<file path="src/rtl/uart_tx_buffered_if.sv">
// Write-side handshake between a byte producer and uart_tx_buffered.
//   data_i       : byte to send, sampled with write_i
//   write_i      : write strobe
//   write_busy_o : holding register full; a write now is dropped
// master = producer, slave = transmitter.
interface uart_tx_buffered_if;
   logic [7:0] data_i;
   logic       write_i;
   logic       write_busy_o;

   modport master (output data_i, output write_i, input  write_busy_o);
   modport slave  (input  data_i, input  write_i, output write_busy_o);
endinterface

</file>
<file path="src/rtl/uart_tx_buffered.sv">
// UART transmitter with a one-byte holding register for gap-free
// back-to-back frames. Frame format (divider, parity, stop bits) is latched
// when a byte moves from the holding register into the shifter.
//   clock_i         : system clock, rising edge
//   reset_i         : asynchronous, active-low reset
//   clock_divider_i : clock cycles per serial bit (0 and 1 behave as 2)
//   two_stop_bits_i : 1 = two stop bits
//   parity_bit_i    : 1 = parity bit after the data bits
//   parity_even_i   : 1 = even parity, 0 = odd
//   wr              : write handshake (data_i / write_i / write_busy_o)
//   tx_active_o     : a frame is being shifted out
//   serial_o        : registered serial line, idle high
module uart_tx_buffered #(
   parameter int CLOCK_DIVIDER_WIDTH = 8
) (
   input  logic                           clock_i,
   input  logic                           reset_i,
   input  logic [CLOCK_DIVIDER_WIDTH-1:0] clock_divider_i,
   input  logic                           two_stop_bits_i,
   input  logic                           parity_bit_i,
   input  logic                           parity_even_i,
   uart_tx_buffered_if.slave              wr,
   output logic                           tx_active_o,
   output logic                           serial_o
);
   localparam int W = CLOCK_DIVIDER_WIDTH;

   typedef enum logic [2:0] {IDLE, START, DATA, PARITY, STOP1, STOP2} state_t;

   state_t       state, state_next;
   logic         hold_full;
   logic [7:0]   hold_data;
   logic [7:0]   shift_q, shift_next;
   logic [2:0]   bit_cnt;
   logic [W-1:0] timer, dm1_q, dm1_in;
   logic         two_stop_q, parity_en_q, parity_bit_q;
   logic         tick, last_stop, transfer, accept, line_next;

   // Bit period minus one, with the divider floored at 2.
   assign dm1_in    = (clock_divider_i < W'(2)) ? W'(1) : clock_divider_i - W'(1);
   assign tick      = (state != IDLE) && (timer == '0);
   assign last_stop = tick && (((state == STOP1) && !two_stop_q) || (state == STOP2));
   // Transfer and accept are mutually exclusive: one needs the holding
   // register full, the other empty, so a write on the transfer edge drops.
   assign transfer  = hold_full && ((state == IDLE) || last_stop);
   assign accept    = wr.write_i && !hold_full;

   assign wr.write_busy_o = hold_full;
   assign tx_active_o     = (state != IDLE);

   // State register
   always_ff @(posedge clock_i or negedge reset_i) begin
      if (!reset_i) state <= IDLE;
      else          state <= state_next;
   end

   // Next-state logic
   always_comb begin
      state_next = state;
      case (state)
         IDLE:   if (hold_full) state_next = START;
         START:  if (tick) state_next = DATA;
         DATA:   if (tick && (bit_cnt == 3'd7)) state_next = parity_en_q ? PARITY : STOP1;
         PARITY: if (tick) state_next = STOP1;
         STOP1:  if (tick) state_next = two_stop_q ? STOP2 : (hold_full ? START : IDLE);
         STOP2:  if (tick) state_next = hold_full ? START : IDLE;
         default: state_next = IDLE;
      endcase
   end

   // Output logic: the line level is computed for the state being entered so
   // serial_o can come straight from a flop without a cycle of lag.
   always_comb begin
      shift_next = shift_q;
      if (transfer)                    shift_next = hold_data;
      else if ((state == DATA) && tick) shift_next = {1'b0, shift_q[7:1]};
      line_next = 1'b1;
      case (state_next)
         START:   line_next = 1'b0;
         DATA:    line_next = shift_next[0];
         PARITY:  line_next = parity_bit_q;
         default: line_next = 1'b1;
      endcase
   end

   always_ff @(posedge clock_i or negedge reset_i) begin
      if (!reset_i) begin
         hold_full    <= 1'b0;
         hold_data    <= '0;
         shift_q      <= '0;
         bit_cnt      <= '0;
         timer        <= '0;
         dm1_q        <= '0;
         two_stop_q   <= 1'b0;
         parity_en_q  <= 1'b0;
         parity_bit_q <= 1'b0;
         serial_o     <= 1'b1;
      end else begin
         shift_q  <= shift_next;
         serial_o <= line_next;

         if (transfer) hold_full <= 1'b0;
         else if (accept) begin
            hold_full <= 1'b1;
            hold_data <= wr.data_i;
         end

         if (transfer) begin
            dm1_q        <= dm1_in;
            two_stop_q   <= two_stop_bits_i;
            parity_en_q  <= parity_bit_i;
            parity_bit_q <= parity_even_i ? ^hold_data : ~^hold_data;
         end

         // Reload at every bit boundary; park at 0 when returning to IDLE.
         if (transfer)                timer <= dm1_in;
         else if (tick)               timer <= (state_next == IDLE) ? '0 : dm1_q;
         else if (state != IDLE)      timer <= timer - W'(1);

         if ((state == DATA) && tick) bit_cnt <= bit_cnt + 3'd1;
      end
   end
endmodule
</file>
<file path="src/flat_wrapper.sv">
// flat-port wrapper written by rule: the top's interface ports become plain ports
module uart_tx_buffered_flat 
#(
   parameter int CLOCK_DIVIDER_WIDTH = 8
)
  (clock_i, reset_i, clock_divider_i, two_stop_bits_i, parity_bit_i, parity_even_i, tx_active_o, serial_o, wr_data_i, wr_write_i, wr_write_busy_o);
  uart_tx_buffered_if wr_i ();
  input  logic clock_i;
  input  logic reset_i;
  input  logic [CLOCK_DIVIDER_WIDTH-1:0] clock_divider_i;
  input  logic two_stop_bits_i;
  input  logic parity_bit_i;
  input  logic parity_even_i;
  output logic tx_active_o;
  output logic serial_o;
  input wire logic [$bits(wr_i.data_i)-1:0] wr_data_i;
  input wire logic [$bits(wr_i.write_i)-1:0] wr_write_i;
  output wire logic [$bits(wr_i.write_busy_o)-1:0] wr_write_busy_o;
  assign wr_i.data_i = wr_data_i;
  assign wr_i.write_i = wr_write_i;
  assign wr_write_busy_o = wr_i.write_busy_o;
  uart_tx_buffered #(.CLOCK_DIVIDER_WIDTH(CLOCK_DIVIDER_WIDTH)) u_core (.clock_i(clock_i), .reset_i(reset_i), .clock_divider_i(clock_divider_i), .two_stop_bits_i(two_stop_bits_i), .parity_bit_i(parity_bit_i), .parity_even_i(parity_even_i), .wr(wr_i), .tx_active_o(tx_active_o), .serial_o(serial_o));
endmodule
</file>
<file path="config.mk">
export PLATFORM = ihp-sg13g2
export DESIGN_NAME = uart_tx_buffered_flat
export DESIGN_NICKNAME = d
export VERILOG_FILES = /design/src/rtl/uart_tx_buffered_if.sv /design/src/rtl/uart_tx_buffered.sv /design/src/flat_wrapper.sv
export SDC_FILE = /design/constraint.sdc
export NUM_CORES = 1
export LEC_CHECK = 0
export ABC_AREA = 1
export BUFFER_PORTS_ARGS = -buffer_cell sg13g2_buf_2
export CORE_ASPECT_RATIO = 1.2
export CORE_MARGIN = 20
export CORE_UTILIZATION = 30
export DETAILED_ROUTE_END_ITERATION = 8
export PLACE_DENSITY_LB_ADDON = 0.12
export SETUP_SLACK_MARGIN = 0.3
export SKIP_CTS_REPAIR_TIMING = 1
export SLEW_MARGIN = 30
export SYNTH_ARGS = -nofsm -noshare
export SYNTH_HDL_FRONTEND = slang
export SYNTH_SLANG_ARGS = --single-unit
</file>
<file path="constraint.sdc">
create_clock -name clock_i -period 2.2 [get_ports clock_i]
set_clock_uncertainty 0.1 [all_clocks]
set_input_delay 0.44 -clock clock_i [delete_from_list [all_inputs] [get_ports clock_i]]
set_output_delay 0.44 -clock clock_i [all_outputs]
set_load 0.05 [all_outputs]
</file>
<file path="ihp-sg13g2_excerpts/config.mk">
# Some lines of ihp-sg13g2/config.mk
# The design's config.mk overrides what is set with ?=.
export DONT_USE_CELLS += \
sg13g2_lgcp_1 \
sg13g2_sighold \
sg13g2_slgcp_1 \
sg13g2_dfrbp_2
export CORE_MARGIN ?= 17.5
export PLACE_DENSITY ?= 0.65
export MIN_ROUTING_LAYER    ?= Metal2
export MAX_ROUTING_LAYER    ?= Metal5
</file>
<file path="ihp-sg13g2_excerpts/tech.lef">
# Some lines of ihp-sg13g2/lef/sg13g2_tech.lef
LAYER Metal2
  TYPE ROUTING ;
  DIRECTION VERTICAL ;
  PITCH 0.48 ;
  WIDTH 0.20 ;
END Metal2
LAYER Metal3
  TYPE ROUTING ;
  DIRECTION HORIZONTAL ;
  PITCH 0.42 ;
  WIDTH 0.20 ;
END Metal3
LAYER Metal4
  TYPE ROUTING ;
  DIRECTION VERTICAL ;
  PITCH 0.48 ;
  WIDTH 0.20 ;
END Metal4
LAYER Metal5
  TYPE ROUTING ;
  DIRECTION HORIZONTAL ;
  PITCH 0.42 ;
  WIDTH 0.20 ;
END Metal5
# Some lines of ihp-sg13g2/lef/sg13g2_stdcell.lef
SITE CoreSite
  CLASS CORE ;
  SIZE 0.48 BY 3.78 ;
END CoreSite
</file>
<file path="ihp-sg13g2_excerpts/setRC.tcl">
# Some lines of ihp-sg13g2/setRC.tcl
# kohm/um and pF/um, for estimates until the routed wires are extracted.
set_layer_rc -layer Metal2 -resistance 2.53519E-03 -capacitance 1.69121E-04
set_layer_rc -layer Metal3 -resistance 1.54329E-03 -capacitance 1.82832E-04
set_layer_rc -layer Metal4 -resistance 6.31424E-04 -capacitance 1.66454E-04
set_layer_rc -layer Metal5 -resistance 6.84051E-04 -capacitance 8.57431E-05
set_wire_rc -signal -resistance 2.07259E-03 -capacitance 1.73072E-04
set_wire_rc -clock -resistance 2.48603E-03 -capacitance 1.44812E-04
</file>
<file path="ihp-sg13g2_excerpts/cells.lib">
/* Parts of the Liberty data used for synthesis and timing (excerpt, values as in the source). It
   holds, for a selection of cell families, the type with the most instances after synthesis of run
   1. It also covers part of the worst setup path after layout of run 1. Delay tables are given for
   some arcs of that path. Other cells, attributes and tables are omitted. */
/* ihp-sg13g2/lib/sg13g2_stdcell_typ_1p20V_25C.lib */
library (sg13g2_stdcell_typ_1p20V_25C) {
  delay_model : table_lookup;
  capacitive_load_unit (1,pf);
  leakage_power_unit : "1pW";
  time_unit : "1ns";
  voltage_unit : "1V";
  nom_temperature : 25;
  nom_voltage : 1.2;
  operating_conditions (sg13g2_stdcell_typ_1p20V_25C) {
    process : 1;
    temperature : 25;
    voltage : 1.2;
  }
  lu_table_template (TIMING_DELAY_7x7ds1) {
    variable_1 : input_net_transition;
    variable_2 : total_output_net_capacitance;
  }
  cell (sg13g2_dfrbpq_1) {
    area : 48.9888;
    cell_leakage_power : 510.516;
    pin (Q) {
      direction : "output";
      function : "IQ";
    }
    pin (CLK) {
      direction : "input";
      capacitance : 0.00276968;
      rise_capacitance : 0.00296935;
      fall_capacitance : 0.00253673;
    }
    pin (D) {
      direction : "input";
      capacitance : 0.00141962;
      rise_capacitance : 0.00140953;
      fall_capacitance : 0.00142972;
    }
    pin (RESET_B) {
      direction : "input";
      capacitance : 0.00508666;
      rise_capacitance : 0.00509659;
      fall_capacitance : 0.00507838;
    }
    ff (IQ,IQN) {
      clear : "RESET_B'";
      clocked_on : "CLK";
      next_state : "D";
    }
  }
  cell (sg13g2_inv_1) {
    area : 5.4432;
    cell_leakage_power : 63.0032;
    pin (Y) {
      direction : "output";
      function : "!(A)";
    }
    pin (A) {
      direction : "input";
      capacitance : 0.00286745;
      rise_capacitance : 0.0029192;
      fall_capacitance : 0.00281571;
    }
  }
  cell (sg13g2_nand2_1) {
    area : 7.2576;
    cell_leakage_power : 81.2456;
    pin (Y) {
      direction : "output";
      function : "!(A*B)";
      timing () {
        related_pin : "B";
        timing_sense : negative_unate;
        timing_type : combinational;
        cell_rise (TIMING_DELAY_7x7ds1) {
          index_1 ("0.0186, 0.0966, 0.174, 0.3294, 0.6408, 1.263, 2.5074");
          index_2 ("0.001, 0.0234, 0.039, 0.0648, 0.108, 0.18, 0.3");
          values ( \
            "0.0264791, 0.090237, 0.133536, 0.204924, 0.324401, 0.523744, 0.855106", \
            "0.0522366, 0.133473, 0.178013, 0.249646, 0.36911, 0.568743, 0.899858", \
            "0.0659379, 0.1681, 0.217453, 0.29175, 0.411651, 0.610547, 0.942475", \
            "0.0840519, 0.222351, 0.284003, 0.369849, 0.497313, 0.699015, 1.03054", \
            "0.106256, 0.301444, 0.384298, 0.495999, 0.649235, 0.869541, 1.20945", \
            "0.131124, 0.403961, 0.522651, 0.673976, 0.877915, 1.15026, 1.53505", \
            "0.154918, 0.530652, 0.699457, 0.919187, 1.20134, 1.57142, 2.06205" \
          );
        }
      }
    }
    pin (A) {
      direction : "input";
      capacitance : 0.00288593;
      rise_capacitance : 0.00292764;
      fall_capacitance : 0.00284422;
    }
    pin (B) {
      direction : "input";
      capacitance : 0.00297812;
      rise_capacitance : 0.00309603;
      fall_capacitance : 0.0028602;
    }
  }
  cell (sg13g2_nor2_1) {
    area : 7.2576;
    cell_leakage_power : 82.9235;
    pin (Y) {
      direction : "output";
      function : "!(A+B)";
    }
    pin (A) {
      direction : "input";
      capacitance : 0.00304068;
      rise_capacitance : 0.00301218;
      fall_capacitance : 0.00306918;
    }
    pin (B) {
      direction : "input";
      capacitance : 0.00291906;
      rise_capacitance : 0.00299277;
      fall_capacitance : 0.00284534;
    }
  }
  cell (sg13g2_nor2_2) {
    area : 10.8864;
    pin (Y) {
      direction : "output";
      function : "!(A+B)";
      timing () {
        related_pin : "A";
        timing_sense : negative_unate;
        timing_type : combinational;
        cell_rise (TIMING_DELAY_7x7ds1) {
          index_1 ("0.0186, 0.0966, 0.174, 0.3294, 0.6408, 1.263, 2.5074");
          index_2 ("0.001, 0.0234, 0.039, 0.0648, 0.108, 0.18, 0.3");
          values ( \
            "0.0393946, 0.106203, 0.15156, 0.226241, 0.351065, 0.55913, 0.905332", \
            "0.0627281, 0.136898, 0.183051, 0.258155, 0.383367, 0.591488, 0.938075", \
            "0.0745904, 0.16073, 0.209575, 0.286174, 0.411712, 0.620061, 0.966714", \
            "0.0886413, 0.198483, 0.254663, 0.338018, 0.468399, 0.678387, 1.02547", \
            "0.103554, 0.253653, 0.325128, 0.424193, 0.570256, 0.792368, 1.14477", \
            "0.12346, 0.326083, 0.422011, 0.551189, 0.728166, 0.984079, 1.36435", \
            "0.151259, 0.4223, 0.551574, 0.725507, 0.961217, 1.27751, 1.72753" \
          );
        }
      }
    }
    pin (A) {
      direction : "input";
      capacitance : 0.00580332;
      rise_capacitance : 0.0057576;
      fall_capacitance : 0.00584904;
    }
    pin (B) {
      direction : "input";
      capacitance : 0.00560432;
      rise_capacitance : 0.00575112;
      fall_capacitance : 0.00545751;
    }
  }
}
</file>
## The excerpt's cells in the synthesized netlist of run 1

Cells by type:

| cell type | number | area of all instances (um2) |
|---|---|---|
| dfrbpq_1 | 43 | 2106.5 |
| inv_1 | 42 | 228.6 |
| nor2_1 | 31 | 225.0 |
| nand2_1 | 28 | 203.2 |
| nor2_2 | 6 | 65.3 |
| other types (20) | 125 | 1360.6 |
| all cells | 275 | 4189.2 |

## Slew, load and delay along the final worst setup path of run 1

Extracted parasitics: loads include the wires, and delays are computed at the effective capacitance, not at the whole load.

- Path kind: reg2reg
- Launch clock arrival: 0.2330 ns

Arc by arc:

| cell type | arc | edge in and out | wire delay to the input (ns) | slew at the input (ns) | fanout | load capacitance (pF) | cell delay (ns) | output arrival (ns) |
|---|---|---|---|---|---|---|---|---|
| dfrbpq_1 | CLK to Q | rise to fall | 0.0000 | 0.0481 | 5 | 0.0254 | 0.2276 | 0.4606 |
| nor2_2 | A to Y | fall to rise | 0.0002 | 0.0835 | 3 | 0.0154 | 0.1057 | 0.5665 |
| nand4_1 | B to Y | rise to fall | 0.0001 | 0.0866 | 1 | 0.0048 | 0.1249 | 0.6915 |
| buf_4 | A to X | fall to fall | 0.0000 | 0.0939 | 4 | 0.0206 | 0.1122 | 0.8038 |
| nor3_2 | B to Y | fall to rise | 0.0002 | 0.0319 | 4 | 0.0168 | 0.1396 | 0.9437 |
| nand3_1 | C to Y | rise to fall | 0.0003 | 0.1382 | 2 | 0.0104 | 0.1532 | 1.0971 |
| nand2_1 | B to Y | fall to rise | 0.0001 | 0.1120 | 1 | 0.0040 | 0.0664 | 1.1636 |
| nand3_1 | A to Y | rise to fall | 0.0000 | 0.0470 | 2 | 0.0159 | 0.1464 | 1.3100 |
| nor2b_2 | A to Y | fall to rise | 0.0001 | 0.1512 | 3 | 0.0169 | 0.1165 | 1.4266 |
| nand2_2 | B to Y | rise to fall | 0.0002 | 0.1024 | 6 | 0.0285 | 0.1266 | 1.5534 |
| nand2_1 | A to Y | fall to rise | 0.0003 | 0.1083 | 1 | 0.0043 | 0.0584 | 1.6121 |
| nand2_1 | A to Y | rise to fall | 0.0000 | 0.0444 | 1 | 0.0034 | 0.0483 | 1.6605 |
| nand2_1 | A to Y | fall to rise | 0.0000 | 0.0437 | 1 | 0.0039 | 0.0385 | 1.6991 |
| nand2_1 | A to Y | rise to fall | 0.0000 | 0.0326 | 1 | 0.0040 | 0.0470 | 1.7461 |
| nand2_1 | A to Y | fall to rise | 0.0000 | 0.0385 | 1 | 0.0035 | 0.0359 | 1.7820 |
| nand2_1 | A to Y | rise to fall | 0.0000 | 0.0332 | 1 | 0.0028 | 0.0424 | 1.8245 |

- Data arrival time: 1.8245 ns
- Data required time: 2.2237 ns
- Path slack: 0.3992 ns

==> results of run 1 <==
[how the worst max path moves through the flow]
| stage | startpoint | endpoint | slack [ps] | cells after the start |
|---|---|---|---|---|
| after floorplan | u_core.timer[0] | u_core.shift_q[3] | 540 | 11 |
| after global placement | u_core.timer[0] | u_core.timer[7] | 230 | 13 |
| after detailed placement | u_core.timer[0] | u_core.timer[7] | 240 | 13 |
| after CTS | u_core.timer[0] | u_core.timer[7] | 220 | 13 |
| after global routing | u_core.timer[0] | u_core.timer[7] | 280 | 15 |
| final | u_core.timer[0] | u_core.timer[7] | 400 | 15 |
[worst max-delay path, stage by stage (launching register included)]
cell and delay [ps]:
dfrbpq_1 230, nor2_2 110, nand4_1 120, buf_4 110
nor3_2 140, nand3_1 150, nand2_1 70, nand3_1 150
nor2b_2 120, nand2_2 130, nand2_1 60, nand2_1 50
nand2_1 40, nand2_1 50, nand2_1 40, nand2_1 40
[registers in the layout (all words and copies together) (netlist names)]
| register | cells |
|---|---|
| u_core.wr.write_busy_o | 1 |
| u_core.hold_data | 8 |
| u_core.shift_q | 8 |
| u_core.parity_en_q | 1 |
| u_core.state | 3 |
| u_core.parity_bit_q | 1 |
| u_core.bit_cnt | 3 |
| u_core.dm1_q | 8 |
| u_core.two_stop_q | 1 |
| u_core.timer | 8 |
| u_core.serial_o | 1 |
[per-layer routing]
metal	track usage [%]	part of all wire (%)	vias to the layer above
Metal1	-	-	1036
Metal2	11.7	56	888
Metal3	6.97	43	21
Metal4	0	0.84	0
Metal5	0	0	-
[cell usage after synthesis, drive strengths merged]
library cell and number:
a21o 7, a21oi 27, a22oi 6, and2 1, buf 5, dfrbpq 43
inv 44, mux2 9, nand2 30, nand2b 8, nand3 9, nand4 3
nor2 37, nor2b 1, nor3 10, nor4 2, o21ai 19, xnor2 9
xor2 5
[cells by family (layout without fill, tap and decap cells)]
logic type	after synthesis	in the layout	synth area share, %
mux	9	9	3.90
simple gates	101	101	20.1
flops	43	43	50.3
xor+xnor	14	14	4.85
compound gates	59	59	14.2
buf+inv	49	104	6.76
[placed cells by master (no fill, tap or decap), drive strengths merged, types with 3 or more instances in the layout]
cell type  count
nand2         30
xnor2          9
dfrbpq        43
a21oi         27
o21ai         19
nand3          9
inv           49
nand2b         8
nor2          37
mux2           9
nor3          10
nand4          3
a22oi          6
xor2           5
buf           55
a21o           7
[final cells by class]
type | instances | area [sq um]
multi-input cells | 183 | 1820
clock buffers | 9 | 131
clock inverters | 5 | 27.2
inverters | 44 | 243
flip-flops and latches | 43 | 2110
fillers | 906 | 8700
repair buffers | 46 | 388
[stage by stage]
step	worst slack [ps]	std cells	util [%]	hold WS, ps	cell area, sq um
floorplan	538	275	-	167	4190
global placement	234	310	33.4	182	4480
detailed placement	245	310	33.4	185	4480
finish	399	330	35.1	202	4710
global route	276	330	35.1	212	4710
CTS	222	324	34.6	199	4640
[report_power, final]
group          internal (mW)  switching [mW]  total [mW]
logic                  0.424           0.555       0.979
clock network          0.157           0.182       0.340
registers               1.55           0.155        1.70
==> results.yml, run 1 <==
synth:
  syn_area_sq_um: 4190
  ys_warn_count: 1
  synth.distinct_cells: 25
  avgSynthCellArea_sq_um: 15.2
  synth_top_area_share_pct: 50.3
  synth.largest_area_cell: "dfrbpq_1"
  netlist_instances: 275
  ys_seq_elements: 43
  seq_area_frac_synth_pct: 50.3
  synthTopCellsByArea: "dfrbpq_1 (50%), inv_1 (5.5%), nor2_1 (5.4%), a21oi_1 (5.0%), nand2_1 (4.9%)"
  synthesis.nets: 297
timing:
  hold_violations: 0
  fmax_mhz: 555
  rsz0062_at_grt: "true"
  drv_fanout: 0
  period_needed_ps: 1800
  period_share_pct: 81.9
  tns_ps: 0
  setup_viol: 0
  tightest_slew_ps: 275
  slew_headroom_pct: 89.0
  slew_violations: 0
cells_and_area:
  nNetsFinal: 349
  drive_gt1_share_pct: 16.7
  syn2layout_area_growth_pct: 12.5
  antennaDiodeCount: 0
detailed_routing:
  drtIter0Drc: 97
  routedWlPerCell_um: 23.5
  metal3_length_um: 3360
  metal4_length_um: 65
  drt-metal2-wl_um: 4330
  route.antenna.remaining_nets: 0
  drcViolationCount: 0
  num_vias: 1945
  firstDrtPassIters: 4
  avgViaCountPerCell: 5.89
  drt-total-wl_um: 7750
pwr:
  total_power_mw: 3.02
  powerDensity_nw_per_um2: 642
  irDropWorstVdd_mv: 3.03
  leakagePower_nw: 555
cts:
  cts_buffers: 9
  clk_latency_ps: 230
  cts_buffer_depth: 2
  cts_tree: "built"
  clk_pin_slew_ps: 50
  cts.sinks: 43
  cts-root-buf: "buf_4"
  htree_levels: 3
setup_path:
  ff2ff_setup_slack_ps: 400
  cp.required_ps: 2220
  worst-setup-path-type: "flop to flop"
  critPathArrivalTime_ps: 1820
  crit_path_end_kind: "flop"
  rr_endpoint: "u_core.timer[7]"
  cp-start-kind: "flop"
  cp_max_fo: 6
  r2r-start: "u_core.timer[0]"
  reg2regPathDepth: 15
global_routing:
  first_global_vias: 1983
  grt_usage_pct: 4.52
  grt_remaining_overflow: 0
  antenna_found_initial: 0
  grt_max_degree: 9
  grt_pass1_wl_um: 12400
run:
  max-cap-violations: 0
placement:
  place.gp.congestion: 0.483
  portBuffers: 24
  dp_hpwl_um: 6060
floorplanning:
  taps: 0
  core_sq_um: 13400
  ioPinCount: 25
  die_w_um: 148
  design.die.area_sq_um: 25100
  rows: 33
  fp.dieH_um: 169
  initial_utilization_pct: 31.2
worst_hold_path:
  hold_class: "flop to flop"
  min_from: "u_core.bit_cnt[1]"
  whs_path_depth: 2
  timing.hold.worst_endpoint: "u_core.bit_cnt[1]"
run_status:
  status: "completed"
No activity file was read; power rests on OpenSTA's default activity.
==> run 2, diff against run 1 <==
--- a/config.mk
+++ b/config.mk
@@ -5,7 +5,7 @@
 export SDC_FILE = /design/constraint.sdc
 export NUM_CORES = 1
 export LEC_CHECK = 0
-export ABC_AREA = 1
+export ABC_AREA = 0
 export BUFFER_PORTS_ARGS = -buffer_cell sg13g2_buf_2
 export CORE_ASPECT_RATIO = 1.2
 export CORE_MARGIN = 20
==> constraint.sdc (replaced) <==
create_clock -name clock_i -period 1.9 [get_ports clock_i]
set_clock_uncertainty 0.1 [all_clocks]
set_input_delay 0.38 -clock clock_i [delete_from_list [all_inputs] [get_ports clock_i]]
set_output_delay 0.38 -clock clock_i [all_outputs]
set_load 0.05 [all_outputs]
==> results.yml, run 2 <==
run_status:
  status: "completed"
worst_hold_path:
  hold_class: "flop to flop"
cells_and_area:
  antennaDiodeCount: 0
  final_cell_mix: "dfrbpq_1 (40), buf_2 (33), nand2_1 (29)"
  syn2layout_area_growth_pct: 12.9
  drive_gt1_share_pct: 18.2
  seq_area_sq_um: 2110
  multi_input_area_sq_um: 1980
  fin_area_sq_um: 4750
  nNetsFinal: 321
  final_common_cell: "dfrbpq_1"
  final_cells: 302
  final.fill_count: 900
setup_path:
  crit_path_end_kind: "flop"
  cp-start-kind: "flop"
  critPathArrivalTime_ps: 1520
  worst-setup-path-type: "flop to flop"
  cp.required_ps: 1880
  cp_max_fo: 5
floorplanning:
  die_w_um: 148
  core_sq_um: 13400
  taps: 0
  design.die.area_sq_um: 25100
  fp.dieH_um: 170
  rows: 33
  ioPinCount: 25
  initial_utilization_pct: 31.4
timing:
  slew_violations: 0
  tightest_slew_ps: 338
  slew_headroom_pct: 86.5
  tns_ps: 0
  setup_viol: 0
  rsz0062_at_grt: "true"
  fmax_mhz: 651
  drv_fanout: 0
  period_needed_ps: 1540
  period_share_pct: 80.8
  hold_violations: 0
synth:
  synthFlopType: "dfrbpq_1"
  ys_seq_elements: 43
  ys_warn_count: 1
  synth_top_area_share_pct: 50.1
  synthTopCellsByArea: "dfrbpq_1 (50%), mux2_1 (6.5%), nand2_1 (5.0%), o21ai_1 (5.0%), xnor2_1 (3.5%)"
  avgSynthCellArea_sq_um: 17.2
  synth.largest_area_cell: "dfrbpq_1"
  netlist_instances: 244
  synthMostInstantiatedCell: "dfrbpq_1"
  syn_area_sq_um: 4210
  synth_commonest_cells: "dfrbpq_1 (43), nand2_1 (29), o21ai_1 (23), mux2_1 (15), a21oi_1 (13)"
  seq_area_frac_synth_pct: 50.1
  synth.distinct_cells: 30
  synthesis.nets: 266
detailed_routing:
  num_vias: 1933
  routedWlPerCell_um: 27.9
  firstDrtPassIters: 4
  route.antenna.remaining_nets: 0
  drtIter0Drc: 66
  avgViaCountPerCell: 6.40
  drt-total-wl_um: 8430
  drcViolationCount: 0
placement:
  place.gp.congestion: 0.499
  dp_hpwl_um: 6410
  portBuffers: 24
  placedCellCount: 286
  placedInstanceArea_sq_um: 4540
global_routing:
  grt_usage_pct: 4.73
  grt_pass1_wl_um: 13000
  grt_remaining_overflow: 0
  antenna_found_initial: 0
  grt_max_degree: 9
  first_global_vias: 2032
cts:
  cts.sinks: 43
  cts_buffers: 9
  cts_tree: "built"
  clk_latency_ps: 230
  htree_levels: 3
  clk_pin_slew_ps: 50
  cts-root-buf: "buf_4"
  cts_buffer_depth: 2
pwr:
  irDropWorstVdd_mv: 6.90
  leakagePower_nw: 556
  powerDensity_nw_per_um2: 446
run:
  max-cap-violations: 0
-- run 2: cells by family (layout without fill, tap and decap cells) --
group	Yosys count	count (layout)	share of synthesized area, %
AND/OR/NAND/NOR	92	92	20.2
flip-flops	43	43	50.1
multiplexers	15	15	6.47
AO/OA/AOI/OAI	61	61	15.1
buffers and inverters	19	77	3.32
XOR/XNOR	14	14	4.83
-- run 2: layout make-up --
cell class | count | share of cell area, %
clock inverters | 5 | 0.573
multi-input cells | 182 | 41.7
flip-flops and latches | 43 | 44.5
clock buffers | 9 | 2.75
inverters | 12 | 1.38
repair buffers | 51 | 9.06
-- run 2: final timing paths --
kind | startpoint | to | slack (ps) | cells after the start
max | u_core.timer[5] | u_core.serial_o | 360 | 6
min | u_core.bit_cnt[2] | u_core.bit_cnt[2] | 180 | 1
max reg2reg | u_core.timer[5] | u_core.serial_o | 360 | 6
min reg2reg | u_core.bit_cnt[2] | u_core.bit_cnt[2] | 180 | 1
max in group asynchronous | reset_i | u_core.wr.write_busy_o | 950 | 3
min in group asynchronous | reset_i | u_core.dm1_q[2] | 300 | 1
-- run 2: routing by layer --
metal / share of wire, % / wire length [um] / GRT usage, % / up-vias
Metal2: 52 / 4420 / 11.3 / 894
Metal1: - / - / - / 1022
Metal4: 1.2 / 98 / 0 / 0
Metal5: 0 / 0 / 0 / -
Metal3: 46 / 3910 / 7.97 / 17
-- run 2: stage by stage --
step / worst slack (ps) / hold slack [ps] / utilization, % / power (mW)
3_5_place_dp: 247 / 173 / 33.8 / 1.72
6_report: 364 / 181 / 35.4 / 2.12
2_1_floorplan: 349 / 159 / - / 1.63
4_1_cts: 239 / 186 / 35.0 / 2.13
5_1_grt: 295 / 204 / 35.4 / 2.21
3_3_place_gp: 260 / 168 / 33.8 / 1.72
-- run 2: where the power goes --
part           switching, mW  internal [mW]
combinational          0.148          0.136
clock                  0.220          0.182
sequential            0.0721           1.36
total                  0.441           1.68
-- run 2: worst max-delay path, stage by stage, from the launching register on --
cell      delay [ps]
dfrbpq_1         230
or4_1            260
nor4_2           220
mux2_1           210
mux2_1           120
nand2b_1          80
a221oi_1         160
